File: src/rtl/window_streamer.sv
// Nucleotide stream front end: builds overlapping k-mer windows, drives the hasher handshake and
// tags each window as insert/query. Optional tail padding: WINDOW_STREAMER_TAIL_PAD_EN.
module window_streamer #(
    parameter int unsigned WINDOW_SIZE              = 128,
    parameter int unsigned KMER_SIZE                = 16,
    parameter int unsigned NUCS_PER_BEAT            = 1,
    parameter int unsigned MAX_WINDOWS_IN_REFERENCE = 1024
) (
    input  logic                         clk_i,
    input  logic                         reset_window_streamer_i,
    input  logic                         nuc_valid_i,
    output logic                         nuc_ready_o,
    input  logic [2*NUCS_PER_BEAT-1:0]   nuc_data_i,
    input  logic                         nuc_last_i,
    input  logic                         seq_is_reference_i,
    output logic [WINDOW_SIZE-1:0][1:0]  window_o,
    output logic                         reset_window_hasher_o,
    output logic                         ready_for_hashing_o,
    input  logic                         hashing_is_done_i,
    output logic                         is_insert_o,
    output logic                         is_query_o,
    output logic [31:0]                  window_id_o,
    output logic                         seq_done_o,
    output logic                         ref_overflow_o,
    output logic                         tail_window_o
);

    localparam int unsigned Stride = WINDOW_SIZE - KMER_SIZE + 1;
    localparam int unsigned CntW   = $clog2(WINDOW_SIZE + 1);
    localparam int unsigned BufW   = 2 * WINDOW_SIZE;
    localparam int unsigned BeatW  = 2 * NUCS_PER_BEAT;

    localparam logic [CntW-1:0] WinCnt  = CntW'(WINDOW_SIZE);
    localparam logic [CntW-1:0] KeepCnt = CntW'(KMER_SIZE - 1);
    localparam logic [CntW-1:0] BeatCnt = CntW'(NUCS_PER_BEAT);

    if (KMER_SIZE == 0 || KMER_SIZE > WINDOW_SIZE) begin : g_bad_kmer
        $error("window_streamer: KMER_SIZE must be in 1..WINDOW_SIZE");
    end
    if ((WINDOW_SIZE % NUCS_PER_BEAT) != 0 || (Stride % NUCS_PER_BEAT) != 0) begin : g_bad_npb
        $error("window_streamer: NUCS_PER_BEAT must divide WINDOW_SIZE and the stride");
    end

    typedef enum logic [2:0] {
        StFill,
        StTail,
        StPrep,
        StHash,
        StCommit,
        StDone
    } state_e;

    state_e            state_q;
    logic [CntW-1:0]   cnt_q;
    logic [BufW-1:0]   buf_q;
    logic [31:0]       id_q;
    logic              is_ref_q;
    logic              first_q;
    logic              last_q;
    logic              ready_q;
    logic              rwh_q;
    logic              rfh_q;
    logic              ins_q;
    logic              qry_q;
    logic              done_q;
    logic              ovf_q;

    logic              beat_acc;
    logic [CntW-1:0]   cnt_d;
    logic [BufW-1:0]   buf_d;

    // ready_q is only ever high while in StFill, so it doubles as the state qualifier.
    assign beat_acc = nuc_valid_i & ready_q;
    assign cnt_d    = cnt_q + BeatCnt;
    assign buf_d    = (buf_q >> BeatW) | (BufW'(nuc_data_i) << (BufW - BeatW));

`ifdef WINDOW_STREAMER_TAIL_PAD_EN
    logic            tail_q;
    logic [BufW-1:0] buf_pad;

    // Slide the valid remainder down to index 0; zeros (A) fill the top.
    assign buf_pad       = buf_q >> (2 * (WINDOW_SIZE - 32'(cnt_q)));
    assign tail_window_o = tail_q;
`else
    assign tail_window_o = 1'b0;
`endif

    always_ff @(posedge clk_i) begin
        if (reset_window_streamer_i) begin
            state_q  <= StFill;
            cnt_q    <= '0;
            buf_q    <= '0;
            id_q     <= '0;
            is_ref_q <= 1'b0;
            first_q  <= 1'b1;
            last_q   <= 1'b0;
            ready_q  <= 1'b0;
            rwh_q    <= 1'b0;
            rfh_q    <= 1'b0;
            ins_q    <= 1'b0;
            qry_q    <= 1'b0;
            done_q   <= 1'b0;
            ovf_q    <= 1'b0;
`ifdef WINDOW_STREAMER_TAIL_PAD_EN
            tail_q   <= 1'b0;
`endif
        end else begin
            rwh_q  <= 1'b0;
            ins_q  <= 1'b0;
            qry_q  <= 1'b0;
            done_q <= 1'b0;
            unique case (state_q)
                StFill: begin
                    ready_q <= 1'b1;
                    if (beat_acc) begin
                        buf_q <= buf_d;
                        cnt_q <= cnt_d;
                        if (first_q) begin
                            first_q  <= 1'b0;
                            is_ref_q <= seq_is_reference_i;
                            id_q     <= '0;
                        end
                        if (cnt_d == WinCnt) begin
                            state_q <= StPrep;
                            ready_q <= 1'b0;
                            rwh_q   <= 1'b1;
                            last_q  <= nuc_last_i;
                        end else if (nuc_last_i) begin
                            state_q <= StTail;
                            ready_q <= 1'b0;
                        end
                    end
                end
                StTail: begin
`ifdef WINDOW_STREAMER_TAIL_PAD_EN
                    if (cnt_q > KeepCnt) begin
                        buf_q   <= buf_pad;
                        state_q <= StPrep;
                        rwh_q   <= 1'b1;
                        tail_q  <= 1'b1;
                        last_q  <= 1'b1;
                    end else begin
                        state_q <= StDone;
                        done_q  <= 1'b1;
                    end
`else
                    state_q <= StDone;
                    done_q  <= 1'b1;
`endif
                end
                StPrep: begin
                    state_q <= StHash;
                    rfh_q   <= 1'b1;
                end
                StHash: begin
                    if (hashing_is_done_i) begin
                        state_q <= StCommit;
                        rfh_q   <= 1'b0;
                        if (!is_ref_q) begin
                            qry_q <= 1'b1;
                        end else if (id_q < MAX_WINDOWS_IN_REFERENCE) begin
                            ins_q <= 1'b1;
                        end else begin
                            ovf_q <= 1'b1;
                        end
                    end
                end
                StCommit: begin
                    id_q <= id_q + 32'd1;
`ifdef WINDOW_STREAMER_TAIL_PAD_EN
                    tail_q <= 1'b0;
`endif
                    if (last_q) begin
                        state_q <= StDone;
                        done_q  <= 1'b1;
                        cnt_q   <= '0;
                    end else begin
                        // Keep the k-1 overlap; the next window needs only a stride of new data.
                        state_q <= StFill;
                        ready_q <= 1'b1;
                        cnt_q   <= KeepCnt;
                    end
                end
                StDone: begin
                    state_q <= StFill;
                    ready_q <= 1'b1;
                    cnt_q   <= '0;
                    first_q <= 1'b1;
                    last_q  <= 1'b0;
                end
                default: begin
                    state_q <= StFill;
                    ready_q <= 1'b0;
                end
            endcase
        end
    end

    assign nuc_ready_o           = ready_q;
    assign window_o              = buf_q;
    assign reset_window_hasher_o = rwh_q;
    assign ready_for_hashing_o   = rfh_q;
    assign is_insert_o           = ins_q;
    assign is_query_o            = qry_q;
    assign window_id_o           = id_q;
    assign seq_done_o            = done_q;
    assign ref_overflow_o        = ovf_q;

endmodule

File: config.mk
export PLATFORM = ihp-sg13g2
export DESIGN_NAME = window_streamer
export DESIGN_NICKNAME = d
export VERILOG_FILES = /design/src/rtl/window_streamer.sv
export SDC_FILE = /design/constraint.sdc
export NUM_CORES = 1
export LEC_CHECK = 0
export ABC_AREA = 1
export BUFFER_PORTS_ARGS = -buffer_cell sg13g2_buf_2
export CORE_MARGIN = 20
export CORE_UTILIZATION = 55
export CTS_CLUSTER_DIAMETER = 150
export DETAILED_ROUTE_END_ITERATION = 12
export HOLD_SLACK_MARGIN = 0.1
export PLACE_DENSITY = 0.89
export SYNTH_ARGS = -nofsm -noshare
export SYNTH_HDL_FRONTEND = slang
export SYNTH_SLANG_ARGS = --single-unit
export TNS_END_PERCENT = 50
File: constraint.sdc
create_clock -name clk_i -period 6.1 [get_ports clk_i]
set_input_delay 0.915 -clock clk_i [delete_from_list [all_inputs] [get_ports clk_i]]
set_output_delay 0.915 -clock clk_i [all_outputs]
set_load 0.1 [all_outputs]
==> summary.md, run 1 <==
| Metric | Value |
|---|---|
| Cells after Synth | `1358` |
| Row count | `54` |
| #FFs+latches synth | `309` |
| Final hold slack | `0.299 ns` |
| Synth warn | `1` |
| Drt pass-1 iters | `5` |
| WL final | `53.5 mm` |
| Maximum VDD drop | `2.69 mV` |
| Fin crit period | `2.78 ns` |
| Slew Viols, Final | `0` |
| Seq/Total Area, Yosys | `63.7%` |
| Fill cell count | `1779` |
| Area delta synth->final | `30.7%` |
| Clock latency on the worst-skew pair | `0.30 ns` |
| DIE AREA | `61400 sq um` |
| Clock Skews | `0.00830 ns` |
| Dpl cell area | `29000 sq um` |
| Avg WL per Cell | `26.0 um` |
| DR DRC count | `0` |
| First-pass GRT wire length | `81.9 mm` |
| Vias/cell | `5.67` |
| Number of buffers created by CTS | `48` |
| Busiest grt layer | `Metal2` |
| Diodes inserted | `0` |
| Setup Fix Bufs, Post-CTS | `0` |
| MaxCap Viol Count | `0` |
| Initial drt markers | `847` |
| Core area | `42300 sq um` |
| NumNets Final | `2067` |
| Initial core utilization | `56.1%` |
| Clock tree buffer depth | `3` |
| Count of input and output buffers | `302` |
| # IOs | `304` |
| CP Data Arrival Time | `2.94 ns` |
| Tap cells | `0` |
| Peak Freq | `359 MHz` |
| Status | `complete, no violations` |
| Clk slew on worst S/H paths | `0.02 ns` |
| Critical Path Sink Type | `flip-flop` |
| Synth unique cells | `24` |
| Final ANT Viol Nets | `0` |
| Initial antenna violation count | `0` |
| H-tree Lvls | `3` |
| Crit path max fanout | `8` |
| Final period util | `45.6%` |
| GR Layer Usage Metal2 | `29.6%` |
| Share of cells above drive strength 1 | `17.6%` |
| Clock root buffer | `buf_8` |
| CTS tree | `built` |
| Metal3 Usage GRT | `16.5%` |
| Placed Instances | `2009` |
| Crit path launch type | `primary input` |
| Post_cts resized | `0` |
| Slew margin rel. | `83.6%` |
| PwrDens | `211 nW/um^2` |
| Placed wire-length estimate | `41.8 mm` |
| Setup slack after layout | `3.32 ns` |
| Width of the die | `248 um` |
| Post-route cell area | `31000 sq um` |
| Final Hold Fails | `0` |
| Metal4 global-route usage | `0.0852%` |
| Routed vias | `11.7k` |
| TritonCTS Sinks | `309` |
| DR WL Metal3 | `23.0 mm` |
| Max-fanout violation count | `0` |
| Pre-CTS setup slack | `3.06 ns` |
| Final Non-Filler Cells | `2059` |
| Avg Cell Area, Syn | `17.5 sq um` |
| # hold bufs at CTS | `0` |
| Slew @ Worst Pin | `0.411 ns` |
| RSZ-0062 raised after global routing | `no` |
| Total GRT Usage | `11.2%` |
| Hold crit path type | `flip-flop to flip-flop` |
| Number of global-route vias before repair | `11.5k` |
| Critical path type | `primary input to flip-flop` |
| Metal4 WL post-DR | `1.66 mm` |
| Routability cong. | `0.585` |
| Largest net degree at the start of global routing | `9` |
| Finish-stage setup viols | `0` |
| Chip height | `248 um` |
| Total global routing overflow | `0` |
| Leakage | `926 nW` |
| Mapped Area | `23800 sq um` |
| Setup TNS | `0 ns` |
| Required time worst endpoint | `6.25 ns` |
| WL Metal2 | `28.9 mm` |
==> metal layers <==
metal | up-vias | part of all wire (%)
Metal2 | 5407 | 54
Metal1 | 5908 | -
Metal3 | 359 | 43
Metal5 | - | 0
Metal4 | 0 | 3.1
==> report_power, final <==
group          switching [mW]  internal (mW)
clock                   0.557           1.07
combinational            1.35          0.277
sequential              0.146           3.14
==> sequential cells by signal, summed over array words and instances (netlist names) <==
signal	flops
window_o	256
window_id_o	32
cnt_q	8
state_q	3
first_q	1
is_insert_o	1
is_query_o	1
is_ref_q	1
last_q	1
nuc_ready_o	1
ready_for_hashing_o	1
ref_overflow_o	1
reset_window_hasher_o	1
seq_done_o	1
==> cell families (layout without fill, tap and decap cells) <==
| family | count (synthesis) | in the layout | share of synthesized area [%] |
|---|---|---|---|
| compound gates | 578 | 578 | 22.4 |
| flops | 309 | 309 | 63.7 |
| buf+inv | 298 | 691 | 7.77 |
| simple gates | 171 | 171 | 6.06 |
| other cells | 2 | 310 | 0.0611 |
==> worst max-delay path, cell delays in order <==
cell and delay (ns):
buf_2 0.05, nand2_1 0.09, nor2_1 0.09, buf_1 0.16
buf_1 0.20, buf_1 0.21, buf_1 0.18, buf_1 0.19
buf_1 0.20, buf_1 0.21, buf_1 0.22, o21ai_1 0.10
a21oi_1 0.12
==> cell type report <==
| class | instances | area (sq um) | share of cell area, % |
|---|---|---|---|
| multi-input cells | 749 | 6760 | 21.8 |
| inverters | 199 | 1090 | 3.50 |
| tie cells | 310 | 2250 | 7.25 |
| flip-flops and latches | 309 | 15100 | 48.8 |
| repair buffers | 442 | 3760 | 12.1 |
| clock buffers | 50 | 2050 | 6.61 |
==> cell usage after synthesis <==
cell type | n | area (sq um)
nor4_1 | 4 | 43.5
nand2b_1 | 4 | 36.3
nand2_1 | 72 | 523
a21oi_1 | 298 | 2700
buf_4 | 1 | 14.5
inv_1 | 197 | 1070
a22oi_1 | 1 | 10.8
and3_1 | 1 | 12.7
nand4_1 | 11 | 120
tielo | 1 | 7.26
nor3_2 | 6 | 98.0
o21ai_1 | 266 | 2410
nand3_1 | 21 | 191
a21oi_2 | 1 | 14.5
nand3b_1 | 1 | 12.7
nor3_1 | 14 | 127
a221oi_1 | 12 | 174
inv_2 | 2 | 14.5
dfrbpq_1 | 309 | 15100
buf_1 | 96 | 697
buf_8 | 2 | 47.2
nor2_1 | 35 | 254
nand2_2 | 2 | 21.8
tiehi | 1 | 7.26
==> worst paths after layout <==
check	startpoint	depth (start not counted)	to	slack, ns
worst max-delay path	nuc_valid_i	13	window_o[106]	3.32
worst min-delay path	window_o[112]	2	window_o[110]	0.30
worst min register to register	window_o[112]	2	window_o[110]	0.30
worst max register to register	window_id_o[0]	14	window_id_o[30]	3.34
==> per-stage QoR <==
step	util [%]	total power, mW
4_1_cts	73.3	6.54
3_5_place_dp	68.5	4.91
2_1_floorplan	-	4.51
6_report	73.3	6.54
5_1_grt	73.3	6.72
3_3_place_gp	68.5	4.87
==> cells in the final DEF, fill, tap and decap left out, types with 12 or more instances in the layout <==
cell / n
buf_16: 40
inv_1: 197
a21oi_1: 298
nand3_1: 21
nor3_1: 14
o21ai_1: 266
buf_1: 140
nand2_1: 72
dfrbpq_1: 309
a221oi_1: 12
nor2_1: 35
tiehi: 309
buf_2: 302
Power figures use the tool's default switching activity.
==> run 2: changes to the inputs <==
Settings changed: ABC_AREA 1 to 0, CORE_UTILIZATION 55 to 50, PLACE_DENSITY 0.89 to 0.85.
Clock period 6.1 ns to 2.4 ns, I/O delays scaled along.
==> summary.md, run 2 <==
| Metric | Value |
|---|---|
| Status | `complete, no violations` |
| DIE AREA | `69600 sq um` |
| Critical path type | `flip-flop to flip-flop` |
| Max reg flops | `256` |
| Total GRT Usage | `10.2%` |
| Clock latency on the worst-skew pair | `0.30 ns` |
| CP Capture Point | `window_o[19]` |
| Vias/cell | `5.51` |
| Most frequent cells in the layout | `nand2_1, dfrbpq_1, tiehi` |
| TritonCTS Sinks | `309` |
| Crit. Startpoint | `state_q[1]` |
| Largest net degree at the start of global routing | `9` |
| Avg WL per Cell | `25.4 um` |
| Clock tree buffer depth | `3` |
| CTS tree | `built` |
| Width of the die | `264 um` |
| Crit path max fanout | `8` |
| Initial antenna violation count | `0` |
| Slew margin rel. | `85.3%` |
| Tap cells | `0` |
| R2r startpoint | `state_q[1]` |
| Setup TNS | `0 ns` |
| WL Metal2 | `29.7 mm` |
| Peak Freq | `570 MHz` |
| Share of cells above drive strength 1 | `16.8%` |
| Worst r2r path cells | `9` |
| Fin crit period | `1.75 ns` |
| Final Non-Filler Cells | `2181` |
| Placed Instances | `2131` |
| WL final | `55.3 mm` |
| Core area | `48900 sq um` |
| Cell taking the most area after synthesis | `dfrbpq_1` |
| Setup Fix Bufs, Post-CTS | `0` |
| RSZ-0062 raised after global routing | `no` |
| Setup slack after layout | `0.646 ns` |
| Routed vias | `12.0k` |
| Seq/Total Area, Yosys | `60.5%` |
| DR WL Metal3 | `24.1 mm` |
| Metal4 WL post-DR | `1.54 mm` |
| Count of input and output buffers | `302` |
| R2R Setup Slk | `0.65 ns` |
| MaxCap Viol Count | `0` |
| Clk slew on worst S/H paths | `0.03 ns` |
| Placed wire-length estimate | `43.6 mm` |
| Synth unique cells | `35` |
| Maximum VDD drop | `13.5 mV` |
| Final ANT Viol Nets | `0` |
| Mapped Area | `25000 sq um` |
| Initial core utilization | `51.1%` |
| Diodes inserted | `0` |
| Final period util | `73.1%` |
| Initial drt markers | `583` |
| Slew Viols, Final | `0` |
| Synth top area cells | `dfrbpq_1, nand2_1, a21oi_1` |
| # hold bufs at CTS | `0` |
| Fill cell count | `2382` |
| Max-fanout violation count | `0` |
| # IOs | `304` |
| NumNets Final | `2189` |
| Pre-CTS setup slack | `0.552 ns` |
| Clock Skews | `0.00849 ns` |
| Post_cts resized | `0` |
| Count leader, synth | `nand2_1` |
| CP Data Arrival Time | `1.92 ns` |
| Commonest non-fill, non-tap cell in the layout | `nand2_1` |
| Finish-stage setup viols | `0` |
| Commonest cells post-synth | `nand2_1, dfrbpq_1, a21oi_1, buf_2, buf_1` |
| First-pass GRT wire length | `84.6 mm` |
| Synth warn | `1` |
| Final hold slack | `0.243 ns` |
| Routability cong. | `0.590` |
| Clock root buffer | `buf_8` |
| Crit path launch type | `flip-flop` |
| Row count | `58` |
| H-tree Lvls | `3` |
| Area delta synth->final | `28.4%` |
| DR DRC count | `0` |
| Critical R2R Capture | `window_o[19]` |
| Chip height | `264 um` |
| Synth top area share | `60.5%` |
| Leakage | `1230 nW` |
| Hold crit path type | `primary input to flip-flop` |
| Number of buffers created by CTS | `48` |
| Cells after Synth | `1490` |
| Required time worst endpoint | `2.57 ns` |
| Number of global-route vias before repair | `12.1k` |
| Drt pass-1 iters | `5` |
| Synth Flop Type | `dfrbpq_1` |
| Avg Cell Area, Syn | `16.8 sq um` |
| Critical Path Sink Type | `flip-flop` |
| Slew @ Worst Pin | `0.369 ns` |
| Final Hold Fails | `0` |
| #FFs+latches synth | `309` |
| PwrDens | `357 nW/um^2` |
| Total global routing overflow | `0` |
run 2: changes by cell type in the layout (fill, tap and decap cells not counted), sizes merged, moves of 7 or more:
cell	change
nand2	+468
o21ai	-227
inv	-184
buf	+16
and2	+11
a21oi	-10
nand4	+10
a221oi	-9
nor2	-7
or3	+7
run 2: worst min-delay path by stage:
stage	from	end	depth (start not counted)
floorplan	is_ref_q	is_query_o	1
finish	nuc_data_i[1]	window_o[255]	3
detailed placement	window_o[90]	window_o[88]	2
global placement	window_o[0]	window_o[0]	2
global route	nuc_data_i[1]	window_o[255]	3
CTS	nuc_data_i[1]	window_o[255]	3
run 2: kinds of logic after synthesis:
kind of cell,after synthesis,synth area share [%]
multiplexers,2,0.145
buffers and inverters,140,4.70
XOR/XNOR,7,0.406
flip-flops,309,60.5
AO/OA/AOI/OAI,344,12.7
other,2,0.0580
AND/OR/NAND/NOR,686,21.5
run 2: power breakdown:
group / internal [mW] / switching [mW] / total, mW
registers: 6.99 / 0.00667 / 6.99
clock network: 2.72 / 1.44 / 4.16
logic: 0.0634 / 0.262 / 0.326
total: 9.77 / 1.71 / 11.5
run 2: layer usage:
metal / track usage, % / share of wire, % / vias to the layer above
Metal2: 26.3 / 54 / 5442
Metal1: - / - / 6267
Metal4: 0.131 / 2.8 / 2
Metal3: 15.5 / 44 / 307
Metal5: 0 / 0.018 / -
run 2: worst max-delay path: stages, from the launching register on:
cell      delay, ns
dfrbpq_1       0.24
or2_1          0.23
nor3_1         0.22
buf_8          0.15
buf_2          0.08
buf_1          0.16
buf_1          0.19
buf_1          0.18
nand2_1        0.08
a21oi_1        0.08
run 2: area by class of cell:
cell class / count / area, sq um / share of cell area [%]
tie: 310 / 2250 / 7.00
timing repair buffer: 458 / 3920 / 12.2
sequential: 309 / 15100 / 47.1
clock buffer: 50 / 2050 / 6.38
multi-input combinational: 1039 / 8700 / 27.1
inverter: 15 / 81.6 / 0.254
run 2: stage by stage:
| stage | total power [mW] | area (sq um) | util (%) |
|---|---|---|---|
| detailed placement | 7.36 | 30100 | 61.5 |
| floorplan | 7.28 | 27300 | - |
| global route | 11.7 | 32100 | 65.7 |
| CTS | 11.5 | 32100 | 65.7 |
| global placement | 7.35 | 30100 | 61.5 |
| finish | 11.5 | 32100 | 65.7 |
